File: config.mk
export PLATFORM = ihp-sg13g2
export DESIGN_NAME = regfile_dump_reader
export DESIGN_NICKNAME = d
export VERILOG_FILES = /design/src/rtl/regfile_dump_reader_pkg.sv /design/src/rtl/regfile_dump_reader_word_serializer.sv /design/src/rtl/regfile_dump_reader.sv
export SDC_FILE = /design/constraint.sdc
export NUM_CORES = 1
export LEC_CHECK = 0
export BUFFER_PORTS_ARGS = -buffer_cell sg13g2_buf_2
export CAP_MARGIN = 20
export CORE_ASPECT_RATIO = 1.75
export CORE_MARGIN = 20
export CORE_UTILIZATION = 45
export CTS_CLUSTER_SIZE = 7
export DETAILED_ROUTE_END_ITERATION = 7
export GPL_ROUTABILITY_DRIVEN = 0
export PLACE_DENSITY = 0.79
export SLEW_MARGIN = 20
export SYNTH_ARGS = -nofsm -noshare
export SYNTH_HDL_FRONTEND = slang
export SYNTH_SLANG_ARGS = --single-unit
File: constraint.sdc
create_clock -name clk -period 1.1 [get_ports clk]
set_clock_uncertainty 0.1 [all_clocks]
set_input_delay 0 -clock clk [delete_from_list [all_inputs] [get_ports clk]]
set_output_delay 0 -clock clk [all_outputs]
set_load 0.01 [all_outputs]
File: src/rtl/regfile_dump_reader_pkg.sv
// Shared types and constants for the register-file dump reader.
// Default widths, derived counts and FSM state encoding.
package regfile_dump_reader_pkg;

  localparam int DEF_NB_DATA = 32;
  localparam int DEF_NB_ADDR = 5;
  localparam int DEF_NB_BYTE = 8;

  localparam int NB_BYTES_PER_WORD = DEF_NB_DATA / DEF_NB_BYTE;
  localparam int N_REGS = 2 ** DEF_NB_ADDR;

  localparam logic [2:0] ST_IDLE = 3'd0;
  localparam logic [2:0] ST_REQ  = 3'd1;
  localparam logic [2:0] ST_CAPT = 3'd2;
  localparam logic [2:0] ST_SEND = 3'd3;
  localparam logic [2:0] ST_DONE = 3'd4;

  typedef enum logic [2:0] {
    IDLE = ST_IDLE,
    REQ  = ST_REQ,
    CAPT = ST_CAPT,
    SEND = ST_SEND,
    DONE = ST_DONE
  } state_e;

endpackage

File: src/rtl/regfile_dump_reader_word_serializer.sv
// Splits one loaded word into bytes, MSB first, over valid/ready.
// last_o pulses in the cycle the final byte handshakes.
module regfile_dump_reader_word_serializer #(
  parameter int NB_DATA = 32,
  parameter int NB_BYTE = 8
) (
  input  logic               clk,
  input  logic               i_rst_n,
  input  logic               load_i,
  input  logic [NB_DATA-1:0] data_i,
  input  logic               ready_i,
  output logic               valid_o,
  output logic [NB_BYTE-1:0] byte_o,
  output logic               last_o
);

  localparam int NBPW = NB_DATA / NB_BYTE;
  localparam int NB_CNT = (NBPW > 1) ? $clog2(NBPW) : 1;

  logic [NB_DATA-1:0] shift_q, shift_d;
  logic [NB_CNT-1:0]  cnt_q, cnt_d;
  logic               valid_q, valid_d;

  always_comb begin
    shift_d = shift_q;
    cnt_d   = cnt_q;
    valid_d = valid_q;
    last_o  = 1'b0;
    if (load_i) begin
      shift_d = data_i;
      cnt_d   = '0;
      valid_d = 1'b1;
    end else if (valid_q && ready_i) begin
      shift_d = shift_q << NB_BYTE;
      cnt_d   = cnt_q + NB_CNT'(1);
      if (cnt_q == NB_CNT'(NBPW - 1)) begin
        valid_d = 1'b0;
        last_o  = 1'b1;
      end
    end
  end

  always_ff @(posedge clk or negedge i_rst_n) begin
    if (!i_rst_n) begin
      shift_q <= '0;
      cnt_q   <= '0;
      valid_q <= 1'b0;
    end else begin
      shift_q <= shift_d;
      cnt_q   <= cnt_d;
      valid_q <= valid_d;
    end
  end

  assign valid_o = valid_q;
  assign byte_o  = shift_q[NB_DATA-1 -: NB_BYTE];

endmodule

File: src/rtl/regfile_dump_reader.sv
// Walks every register address, reads each word and streams it
// out as big-endian bytes toward the debug UART transmitter.
module regfile_dump_reader
  import regfile_dump_reader_pkg::*;
#(
  parameter int NB_DATA = DEF_NB_DATA,
  parameter int NB_ADDR = DEF_NB_ADDR,
  parameter int NB_BYTE = DEF_NB_BYTE
) (
  input  logic               clk,
  input  logic               i_rst_n,
  input  logic               i_start,
  output logic               o_busy,
  output logic               o_done,
  output logic [NB_ADDR-1:0] o_rd_addr,
  input  logic [NB_DATA-1:0] i_rd_data,
  output logic [NB_BYTE-1:0] o_tx_data,
  output logic               o_tx_valid,
  input  logic               i_tx_ready
);

  state_e             st_q, st_d;
  logic [NB_ADDR-1:0] addr_q, addr_d;
  logic               load;
  logic               last;

  always_comb begin
    st_d   = st_q;
    addr_d = addr_q;
    load   = 1'b0;
    o_done = 1'b0;
    unique case (st_q)
      IDLE: begin
        if (i_start) begin
          st_d   = REQ;
          addr_d = '0;
        end
      end
      REQ:  st_d = CAPT;
      CAPT: begin
        load = 1'b1;
        st_d = SEND;
      end
      SEND: begin
        if (last) begin
          if (addr_q == '1) begin
            st_d = DONE;
          end else begin
            st_d   = REQ;
            addr_d = addr_q + NB_ADDR'(1);
          end
        end
      end
      DONE: begin
        o_done = 1'b1;
        // A start held through DONE chains straight into the next dump
        if (i_start) begin
          st_d   = REQ;
          addr_d = '0;
        end else begin
          st_d = IDLE;
        end
      end
      default: st_d = IDLE;
    endcase
  end

  always_ff @(posedge clk or negedge i_rst_n) begin
    if (!i_rst_n) begin
      st_q   <= IDLE;
      addr_q <= '0;
    end else begin
      st_q   <= st_d;
      addr_q <= addr_d;
    end
  end

  assign o_busy    = (st_q != IDLE);
  assign o_rd_addr = addr_q;

  regfile_dump_reader_word_serializer #(
    .NB_DATA (NB_DATA),
    .NB_BYTE (NB_BYTE)
  ) u_ser (
    .clk     (clk),
    .i_rst_n (i_rst_n),
    .load_i  (load),
    .data_i  (i_rd_data),
    .ready_i (i_tx_ready),
    .valid_o (o_tx_valid),
    .byte_o  (o_tx_data),
    .last_o  (last)
  );

endmodule

* Yosys cells after proc, flatten, opt, wreduce, memory -nomap -nowiden
Index checks and enable logic that the tools add are counted.
** Cells by class
- $add $sub $neg :: 2
- Eq/ne operators :: 10
- Multiplexer cells :: 21
- Reduce and logical (&&, ||, !) cells :: 10
** Operator list (count)
- two-way mux 32 bit :: 2
- two-way mux 5 bit :: 3
- case mux 3 bit (5 select lines) :: 1
- case mux 5 bit (2 select lines) :: 1
- two-way mux 1 bit :: 9
- two-way mux 3 bit :: 3
- equality test 3 x 2 -> 1 bit, second input constant :: 2
- inequality test 2 bit, second input constant :: 3
- nonzero test 2 bit :: 3
- adder 5 x 1 -> 5 bit, second input constant :: 1
- equality test 5 bit, second input constant :: 1
- two-way mux 2 bit :: 2
- AND reduction 2 bit :: 2
- AND reduction 4 bit :: 1
- equality test 3 x 1 -> 1 bit, second input constant :: 1
- equality test 3 bit, second input constant :: 1
- logical NOT 3 bit :: 1
- nonzero test 3 bit :: 1
- adder 2 x 1 -> 2 bit, second input constant :: 1
- equality test 2 bit, second input constant :: 1
- inequality test 2 x 1 -> 1 bit, second input constant :: 1
- OR reduction 2 bit :: 1
- logical AND 1 bit :: 1
** Word-level totals
- Logic and storage cells :: 48
- Flip-flop bits (word level) :: 43
- Bits of input ports :: 36

* Logic depth before layout (Yosys ltp)
Gate-level depths: netlist (run 1).
- Depth after elaboration :: 6
- Mapped depth :: 6

* By module
From an unflattened synthesis (run 1), not the netlist that was laid out.
** Second synthesis, totals
- Cells, all modules :: 183
- Area total of the unflattened synthesis :: 3855.6 µm²
** Modules (own cells, without submodules)
- regfile_dump_reader_word_serializer :: seq. area each 1714.6 µm², cells an instance 133, area an instance 3055.4 µm², instances 1
- regfile_dump_reader :: seq. area each 391.9 µm², cells an instance 50, area an instance 800.2 µm², instances 1

* Worst setup path after synthesis (run 1)
OpenSTA, ideal clock, no wires.
- Path kind :: register to register
- Start :: register u_ser.valid_q (netlist: u_ser.valid_o)
- End :: register addr_q[0] (netlist: o_rd_addr[0])
- Setup slack :: 0.099 ns
- Cell stages (with the launch flop) :: 5
- Period minus slack after synthesis :: 1.001 ns
- Buffers on the path :: 0
- Data arrival time :: 0.779 ns
- Path through :: dfrbpq_1 nand4_1 nor2_2 and2_1 o21ai_1
** Between the ends
- Longest elaborated chain between the ends :: 5
** Ends and longest elaborated chain
- start: declaration :: RTL line regfile_dump_reader_word_serializer.sv:22 : logic valid_q, valid_d;
- start signal: assignment :: RTL line regfile_dump_reader_word_serializer.sv:51 : valid_q <= valid_d;
- logical AND 1 bit :: RTL line regfile_dump_reader_word_serializer.sv:33 : end else if (valid_q && ready_i) begin
- two-way mux 1 bit :: RTL line regfile_dump_reader_word_serializer.sv:33
- two-way mux 1 bit :: RTL line regfile_dump_reader_word_serializer.sv:29 : if (load_i) begin
- inequality test 2 bit (no line)
- AND reduction 4 bit (no line)
- end signal: assignment :: RTL line regfile_dump_reader.sv:74 : addr_q <= addr_d;
- end: declaration :: RTL line regfile_dump_reader.sv:23 : logic [NB_ADDR-1:0] addr_q, addr_d;
Every way passes these cells.
A chain may end at the register's enable or synchronous reset.

* Worst setup path after layout (run 1)
- Start :: register st_q[1]
- End :: register u_ser.shift_q[21]
** Between the ends
- Longest elaborated chain between the ends :: 3
- Elaborated cells between the ends (all ways) :: 4
** Ends and longest elaborated chain
- start: declaration :: RTL line regfile_dump_reader.sv:22 : state_e st_q, st_d;
- start signal: assignment :: RTL line regfile_dump_reader.sv:73 : st_q <= st_d;
- equality test 3 x 2 -> 1 bit * :: RTL line regfile_dump_reader.sv:32 : unique case (st_q)
- two-way mux 1 bit * :: RTL line regfile_dump_reader.sv:32
- two-way mux 32 bit / nonzero test 2 bit (equally long branches)
- end signal: assignment :: RTL line regfile_dump_reader_word_serializer.sv:49 : shift_q <= shift_d;
- end: declaration :: RTL line regfile_dump_reader_word_serializer.sv:20 : logic [NB_DATA-1:0] shift_q, shift_d;
Every way passes the cells marked *; elsewhere a longest branch is shown, timed or not.

==> impl_metrics.json, run 1 <==
{
  "run_status": "completed",
  "path_class": "reg2reg",
  "portBuffers": 51,
  "clock_sinks": 43,
  "yosys-top-cells-count": "nand2_1 (49), dfrbpq_1 (43), o21ai_1 (37), and2_1 (27), a21oi_1 (25)",
  "tns_ps": 0,
  "hold_class": "reg2reg",
  "p_leak_nw": 222,
  "worst-path-max-fanout": 7,
  "synth_top_cell_area_share_pct": 55.0,
  "syn_area_per_cell_sq_um": 16.3,
  "cts-htree-levels": 3,
  "antenna_left": 0,
  "viasPerCell": 5.45,
  "overflow": 0,
  "stdcell_area_sq_um": 5130,
  "fin_nets": 383,
  "drive_gt1_share_pct": 22.6,
  "drv_cap": 0,
  "start_kind": "register",
  "crit_family": "simple AND/OR/NAND/NOR gates",
  "period_needed_ps": 1050,
  "num_tap_cells": 0,
  "dr_wl_metal3_mm": 2.89,
  "whs_ps": 197,
  "rsz0062_at_grt": "false",
  "die_w_microns": 110,
  "yosys-top-cells-area": "dfrbpq_1 (55%), nand2_1 (9.3%), o21ai_1 (8.8%)",
  "grt_max_degree": 9,
  "cts.clk_slew.worst_paths_ps": 40,
  "cts_buffer_depth": 2,
  "initial_utilization_pct": 47.2,
  "drtPass1Iterations": 4,
  "wl_metal2_mm": 4.79,
  "critPathMaxStageDelay_ps": 190,
  "grtUsageTotal_pct": 6.21,
  "drt_iter0_markers": 74,
  "totalWireLength_mm": 7.84,
  "clockRootBuffer": "buf_4",
  "clk_latency_ps": 230,
  "finalMaxSlewViolations": 0,
  "critPathSlowestCell": "dfrbpq_1",
  "tightest_slew_ps": 225,
  "route.vias.total": 1908,
  "max_freq_ghz": 0.953,
  "required_ps": 1090,
  "synth_nets": 271,
  "yosysSeqAreaShare_pct": 55.0,
  "dp_slack_ps": 11.3,
  "cts_buffers": 9,
  "rows": 31,
  "hold_viol_final": 0,
  "grt_pass1_vias": 1917,
  "syn_inst": 235,
  "ys.flop_type": "dfrbpq_1",
  "grt_pass1_wl_mm": 12.1,
  "antenna_cells": 0,
  "min_period_over_period_pct": 95.4,
  "setup_violations": 0,
  "critPathBufInv": 2,
  "placed_area_sq_um": 4320,
  "arrival_ps": 1040,
  "wl_metal4_microns": 165,
  "cts_tree": "built",
  "core-area_sq_um": 8100,
  "dpl.hpwl_mm": 5.78,
  "die_h_microns": 162,
  "ir_worst_vdd_v": 0.00752,
  "n_fill_cell": 413,
  "worstSetupEndpointType": "register",
  "power_mw": 5.04,
  "ios": 52,
  "yosysMostFrequentCell": "nand2_1",
  "slew_headroom_pct": 91.0,
  "synth-seq-cells": 43,
  "synthToLayoutAreaGrowth_pct": 34.0,
  "die_area_sq_um": 17800,
  "cp_cell_sequence": "nor2b_2 > nor2b_2 > buf_4 > buf_4 > nand2_1 > o21ai_1",
  "antenna_found_initial": 0,
  "synthDistinctLibCells": 23,
  "synth_top_cell_by_area": "dfrbpq_1",
  "p_per_area_nw_per_um2": 983,
  "syn_area_sq_um": 3830,
  "drc": 0,
  "ys_warn_count": 1,
  "drv_fanout": 0,
  "detail_route.wl_per_cell_microns": 22.4,
  "fin_ws_ps": 50.2
}
cell families after synthesis:
family / share of synthesized area (%)
and+or+nand+nor: 22.1
DFF: 55.0
buffers and inverters: 6.35
AOI/OAI and AO/OA: 15.7
xor gates and xnor gates: 0.759
stage by stage:
step / utilization (%) / instances
2_1_floorplan: - / 235
4_1_cts: 62.4 / 347
6_report: 63.3 / 350
3_3_place_gp: 53.4 / 298
3_5_place_dp: 53.4 / 298
5_1_grt: 63.3 / 350
where the power goes:
group	internal [mW]	switching (mW)
registers	2.85	0.220
logic	0.643	0.656
clock network	0.314	0.352
flip-flops by register name (all words and copies together), names as in the netlist:
signal         count
u_ser.valid_o      1
u_ser.cnt_q        2
u_ser.shift_q     32
o_rd_addr          5
st_q               3
placed cells by master, fill, tap and decap left out, drive strengths merged:
master       netlist  layout
nor2               5       5
a221oi             1       1
nor3               3       3
nand2             49      49
nand3              1       1
dfrbpq            43      43
inv                1       6
xor2               1       1
nor2b              4       4
or2                1       1
o21ai             37      37
a21o               2       2
nand3b             2       2
nand2b             6       6
nor4               1       1
buf               22      97
xnor2              1       1
and2              27      27
nand4              3       3
a21oi             25      25
dlygate4sd3        0      35
per-layer routing:
layer	up-vias	track usage, %	part of all wire, %
Metal5	-	0	0
Metal4	0	0.109	2.1
Metal3	37	8.32	37
Metal2	825	17.7	61
Metal1	1046	-	-
final cells by class:
cell class                 instances  area [sq um]  area share, %
timing repair buffer             123          1370           26.7
sequential                        43          2110           41.1
multi-input combinational        169          1490           29.0
clock buffer                       9           131           2.55
clock inverter                     5          27.2          0.531
inverter                           1          5.44          0.106
worst paths after layout:
kind,end,from,cells after the start,slack [ps]
worst min register to register,u_ser.shift_q[1],u_ser.shift_q[1],2,200
max in group asynchronous,u_ser.shift_q[8],i_rst_n,4,280
worst max register to register,u_ser.shift_q[21],st_q[1],6,50
worst min-delay path,u_ser.shift_q[1],u_ser.shift_q[1],2,200
min in group asynchronous,u_ser.shift_q[9],i_rst_n,2,290
worst max-delay path,u_ser.shift_q[21],st_q[1],6,50
repair_timing:
| action | 4_1_cts | 5_1_grt |
|---|---|---|
| setup buffers | 0 | 3 |
| hold endpoints to repair | 39 | 0 |
| resized for setup | 0 | 17 |
| hold buffers | 35 | 0 |
| setup endpoints to repair | 0 | 40 |
tightest hold or removal path: stages (launching register included):
cell and delay, ps:
dfrbpq_1 180, nand2_1 40, o21ai_1 50
No activity file was read; power rests on OpenSTA's default activity.
==> inputs of run 2 (changes only) <==
--- a/config.mk
+++ b/config.mk
@@ -8,12 +8,13 @@
 export BUFFER_PORTS_ARGS = -buffer_cell sg13g2_buf_2
 export CAP_MARGIN = 20
 export CORE_ASPECT_RATIO = 1.75
-export CORE_MARGIN = 20
-export CORE_UTILIZATION = 45
+export CORE_MARGIN = 35
+export CORE_UTILIZATION = 50
 export CTS_CLUSTER_SIZE = 7
 export DETAILED_ROUTE_END_ITERATION = 7
 export GPL_ROUTABILITY_DRIVEN = 0
-export PLACE_DENSITY = 0.79
+export GPL_TIMING_DRIVEN = 0
+export PLACE_DENSITY = 0.86
 export SLEW_MARGIN = 20
 export SYNTH_ARGS = -nofsm -noshare
 export SYNTH_HDL_FRONTEND = slang
==> run 2 against run 1 <==
  * Via count grew 16%
  * Highest routed layer unchanged
  * Largest power group unchanged
  * Sequential cell count unchanged
  * Global-route usage fell by 0.72 points
  * Die area grew 42%
  * The flow now finishes with violations (negative setup slack)
  * Fmax down 8.2%
  * Worst setup slack worse by 93 ps
==> impl_metrics.json, run 2 (synthesis results as in run 1) <==
{
  "r2r-end": "u_ser.shift_q[20]",
  "worstHoldEndpoint": "u_ser.shift_q[8]",
  "slew_headroom_pct": 90.0,
  "cts.clk_slew.worst_paths_ps": 50,
  "violations": "negative setup slack",
  "cts_tree": "built",
  "drv_fanout": 0,
  "drt_iter0_markers": 186,
  "period_needed_ps": 1140,
  "synthToLayoutAreaGrowth_pct": 47.5,
  "largest_reg_flops": 32,
  "totalWireLength_mm": 10.3,
  "antenna_found_initial": 0,
  "crit_family": "buffers and inverters",
  "rrSetupSlack_ps": -40,
  "path_class": "reg2reg",
  "run_status": "finished, violations left",
  "dpl.hpwl_mm": 7.42,
  "viasPerCell": 6.00,
  "rsz0062_at_grt": "true",
  "layout_common_cells": "buf_2 (57), nand2_1 (48), dfrbpq_1 (40), o21ai_1 (37), dlygate4sd3_1 (33)",
  "detail_route.wl_per_cell_microns": 28.1,
  "r2r_cells": 8,
  "overflow": 0,
  "fin_ws_ps": -43.2,
  "arrival_ps": 1150,
  "min_path_cells": 4,
  "fin_nets": 401,
  "tns_ps": -545,
  "antenna_left": 0,
  "start_kind": "register",
  "wl_metal2_mm": 6.04,
  "grt_pass1_vias": 2033,
  "tightest_slew_ps": 252,
  "ir_worst_vdd_v": 0.0136,
  "grt_pass1_wl_mm": 14.8,
  "grt_max_degree": 9,
  "setup_violations": 27,
  "cts_buffers": 9,
  "worstReg2RegStart": "st_q[1]",
  "hold_viol_final": 0,
  "drtPass1Iterations": 4,
  "clockRootBuffer": "buf_4",
  "grtUsageTotal_pct": 5.49,
  "drive_gt1_share_pct": 25.5,
  "max_freq_ghz": 0.875,
  "p_leak_nw": 161,
  "dr_wl_metal3_mm": 3.70,
  "die_w_microns": 136,
  "cts_buffer_depth": 2,
  "num_tap_cells": 0,
  "path_common_cell": "buf_16",
  "whs_ps": 55.4,
  "worst-path-max-fanout": 8,
  "initial_utilization_pct": 53.1,
  "portBuffers": 51,
  "drc": 0,
  "min_period_over_period_pct": 104,
  "critPathBufInv": 5,
  "die_h_microns": 186,
  "route.vias.total": 2207,
  "required_ps": 1110,
  "drv_cap": 0,
  "die_area_sq_um": 25300,
  "critPathSlowestCell": "dfrbpq_2",
  "finalMaxSlewViolations": 0,
  "layout_commonest_cell": "buf_2",
  "clock_sinks": 43,
  "cp_cell_sequence": "nor2b_2 > nor2b_1 > buf_4 > buf_8 > buf_16 > buf_16 > buf_16 > o21ai_1",
  "critPathMaxStageDelay_ps": 190,
  "cts-htree-levels": 3,
  "ios": 52,
  "core-area_sq_um": 7210,
  "clk_latency_ps": 230,
  "antenna_cells": 0,
  "n_fill_cell": 258,
  "hold_class": "in2reg",
  "min-delay-start": "i_tx_ready",
  "rows": 29,
  "wl_metal4_microns": 590,
  "regMostFlops": "u_ser.shift_q",
  "worstSetupEndpointType": "register",
  "p_per_area_nw_per_um2": 994
}
==> run 2: cell types whose count changed in the layout (fill, tap and decap cells not counted), sizes merged <==
cell / change
dlygate4sd3: -2
buf: +20
==> run 2: cell type report <==
cell class              count  area [sq um]  share of cell area (%)
plain buffers              21           348                    6.17
clock buffers               9           131                    2.32
clock inverters             5          27.2                   0.482
inverters                   1          5.44                  0.0965
multi-input cells         169          1490                    26.4
flip-flops and latches     43          2110                    37.4
repair buffers            120          1530                    27.1
==> run 2: how the worst max path moves through the flow <==
stage / endpoint / cells past startpoint / start / slack (ps)
6_report: u_ser.shift_q[20] / 8 / st_q[1] / -40
3_3_place_gp: o_rd_addr[0] / 4 / u_ser.cnt_q[1] / -80
4_1_cts: u_ser.shift_q[6] / 8 / st_q[1] / -10
2_1_floorplan: o_rd_addr[0] / 4 / u_ser.valid_o / 100
5_1_grt: u_ser.shift_q[22] / 8 / st_q[1] / -60
3_5_place_dp: u_ser.shift_q[30] / 8 / st_q[1] / -460
==> run 2: routing by layer <==
layer,vias up,GRT usage (%),part of all wire [%]
Metal1,1079,-,-
Metal5,-,0,0
Metal4,0,0.126,5.7
Metal2,1025,16.2,58
Metal3,103,6.66,36
==> run 2: tightest hold or removal path: stages <==
cell and delay [ps]:
buf_2 70, nand2_1 90, a21oi_1 90, o21ai_1 70
==> run 2: through the flow <==
step                util (%)  total power, mW  instances  area [sq um]  setup WS (ps)
floorplan                  -             3.84        235          3830           99.3
global placement        59.5             4.22        286          4290          -77.2
detailed placement      61.4             4.37        305          4430           -462
CTS                     76.8             5.45        363          5540          -9.72
global route            78.3             5.85        368          5640          -64.7
finish                  78.3             5.61        368          5640          -43.2
==> run 2: timing repair <==
action | CTS | global route
setup buffers | 11 | 6
hold endpoints to repair | 34 | 0
pin swaps | 14 | 13
resized for setup | 40 | 14
endpoints found under the setup margin | 41 | 39
hold buffers | 33 | 0
==> run 2: where the power goes <==
group | internal, mW | switching, mW
Sequential | 2.85 | 0.211
Clock | 0.314 | 0.367
Combinational | 1.03 | 0.840
==> inputs of run 3 (changes only) <==
==> constraint.sdc (replaced) <==
create_clock -name clk -period 1.4 [get_ports clk]
set_clock_uncertainty 0.1 [all_clocks]
set_input_delay 0 -clock clk [delete_from_list [all_inputs] [get_ports clk]]
set_output_delay 0 -clock clk [all_outputs]
set_load 0.01 [all_outputs]
==> run 3 against run 2 <==
  * Critical path depth did not move
  * Register-to-register slack improved by 120 ps
  * Sequential share of layout area rose by 3.5 points
  * Die area did not move
  * Fmax fell by 13%
  * Sequential cell count did not move
  * Clock power fell by 23%
  * Non-clock buffer count fell by 16
  * Wire length fell by 8.3%
  * Combinational power fell by 41%
  * The flow now finishes without violations
  * Final cell count fell by 4.3%
  * Count of clock-buffer cells in the layout did not move
==> impl_metrics.json, run 3 (synthesis results as in run 1) <==
{
  "rows": 29,
  "start_kind": "register",
  "dp.cells": 305,
  "die_h_microns": 186,
  "antenna_found_initial": 0,
  "initial_utilization_pct": 53.1,
  "drc": 0,
  "cts_buffer_depth": 2,
  "num_tap_cells": 0,
  "portBuffers": 51,
  "setup_violations": 0,
  "layout_commonest_cell": "buf_2",
  "run_status": "completed",
  "power.share.switching_pct": 25.3,
  "drtPass1Iterations": 4,
  "ir_worst_vdd_v": 0.0110,
  "synthToLayoutAreaGrowth_pct": 34.4,
  "critPathBufInv": 5,
  "cts_buffers": 9,
  "clkPwrFrac_pct": 13.1,
  "regMostFlops": "u_ser.shift_q",
  "route.vias.total": 2038,
  "gr-usage-metal4_pct": 0,
  "slew_headroom_pct": 86.0,
  "placed_area_sq_um": 4430,
  "grt_use_metal3_pct": 6.40,
  "p_leak_nw": 170,
  "viasPerCell": 5.79,
  "busiest_layer": "Metal2",
  "path_class": "reg2reg",
  "largest_reg_flops": 32,
  "required_ps": 1410,
  "wl_metal4_microns": 257,
  "grt_pass1_wl_mm": 13.9,
  "grt_pass1_vias": 1952,
  "layout_common_cells": "buf_2 (63), nand2_1 (49), dfrbpq_1 (43), o21ai_1 (37), dlygate4sd3_1 (33)",
  "dr_wl_metal3_mm": 3.44,
  "cts_tree": "built",
  "cts.clk_slew.worst_paths_ps": 40,
  "detail_route.wl_per_cell_microns": 26.9,
  "fin_nets": 385,
  "p_comb_share_pct": 27.3,
  "drt_iter0_markers": 112,
  "arrival_ps": 1330,
  "stdcell_area_sq_um": 5140,
  "tightest_slew_ps": 352,
  "antenna_cells": 0,
  "rrSetupSlack_ps": 80,
  "core-area_sq_um": 7210,
  "rsz0062_at_grt": "false",
  "min_period_over_period_pct": 94.3,
  "drv_cap": 0,
  "seqPwrFrac_pct": 59.6,
  "drive_gt1_share_pct": 22.4,
  "ios": 52,
  "grtUsageTotal_pct": 5.16,
  "crit_family": "buffers and inverters",
  "clk_latency_ps": 230,
  "clock_sinks": 43,
  "cts-htree-levels": 3,
  "post-cts-setup-buffer-count": 0,
  "metal2_usage_pct": 15.2,
  "die_area_sq_um": 25300,
  "drv_fanout": 0,
  "grt_max_degree": 9,
  "hold_class": "in2reg",
  "critPathMaxStageDelay_ps": 210,
  "fin_ws_ps": 79.6,
  "period_needed_ps": 1320,
  "dp_slack_ps": -162,
  "max_freq_ghz": 0.757,
  "power_switching_mw": 1.02,
  "worstSetupEndpointType": "register",
  "final_cells": 352,
  "cp_cell_sequence": "nor2b_2 > nor2b_1 > buf_2 > buf_8 > buf_4 > buf_8 > buf_2 > o21ai_1",
  "finalMaxSlewViolations": 0,
  "p_int_mw": 3.00,
  "whs_ps": 34.7,
  "hold_viol_final": 0,
  "worst-path-max-fanout": 8,
  "wl_metal2_mm": 5.78,
  "totalWireLength_mm": 9.48,
  "dpl.hpwl_mm": 7.42,
  "clockRootBuffer": "buf_4",
  "die_w_microns": 136,
  "critPathSlowestCell": "dfrbpq_1",
  "overflow": 0,
  "power_mw": 4.02,
  "p_per_area_nw_per_um2": 782,
  "antenna_left": 0
}
## run 3: cell types whose count changed in the layout (fill, tap and decap cells not counted), sizes merged
| cell | delta |
|---|---|
| buf | -16 |
## run 3: tightest hold or removal path: stages
cell	delay, ps
buf_2	70
nand2_1	80
a21oi_1	90
o21ai_1	70
## run 3: path summary, 6_finish.rpt
check                      cells after the start           endpoint        startpoint
max                                            8  u_ser.shift_q[30]           st_q[1]
max reg2reg                                    8  u_ser.shift_q[30]           st_q[1]
min in group asynchronous                      2  u_ser.shift_q[26]           i_rst_n
max in group asynchronous                      3   u_ser.shift_q[9]           i_rst_n
min                                            4  u_ser.shift_q[31]        i_tx_ready
min reg2reg                                    2   u_ser.shift_q[1]  u_ser.shift_q[1]
## run 3: through the flow
stage          utilization [%]  setup TNS [ps]
6_report                  71.4               0
5_1_grt                   71.4               0
4_1_cts                   71.2               0
3_5_place_dp              61.4           -3470
3_3_place_gp              59.5               0
2_1_floorplan                -               0
## run 3: routing by layer
layer	vias up	part of all wire (%)
Metal3	39	36
Metal2	947	61
Metal1	1052	-
Metal4	0	2.7
Metal5	-	0
## run 3: final cells by class
type | instances | area, sq um
Buffer | 22 | 238
Clock buffer | 9 | 131
Multi-Input combinational cell | 169 | 1480
Sequential cell | 43 | 2110
Timing Repair Buffer | 103 | 1160
Fill cell | 331 | 2060
Clock inverter | 5 | 27.2
Inverter | 1 | 5.44
## run 3: what timing repair did
| item | in CTS | in global routing |
|---|---|---|
| endpoints found under the setup margin | 24 | 20 |
| resized for setup | 5 | 3 |
| hold endpoints to repair | 34 | 0 |
| hold buffers | 33 | 0 |
## run 3: power groups by stage
stage / clock, mW / sequential (mW) / combinational, mW
4_1_cts: 0.533 / 2.39 / 1.08
3_3_place_gp: 0 / 2.40 / 0.911
5_1_grt: 0.579 / 2.42 / 1.21
6_report: 0.527 / 2.40 / 1.10
2_1_floorplan: 0 / 2.38 / 0.633
3_5_place_dp: 0 / 2.42 / 1.01
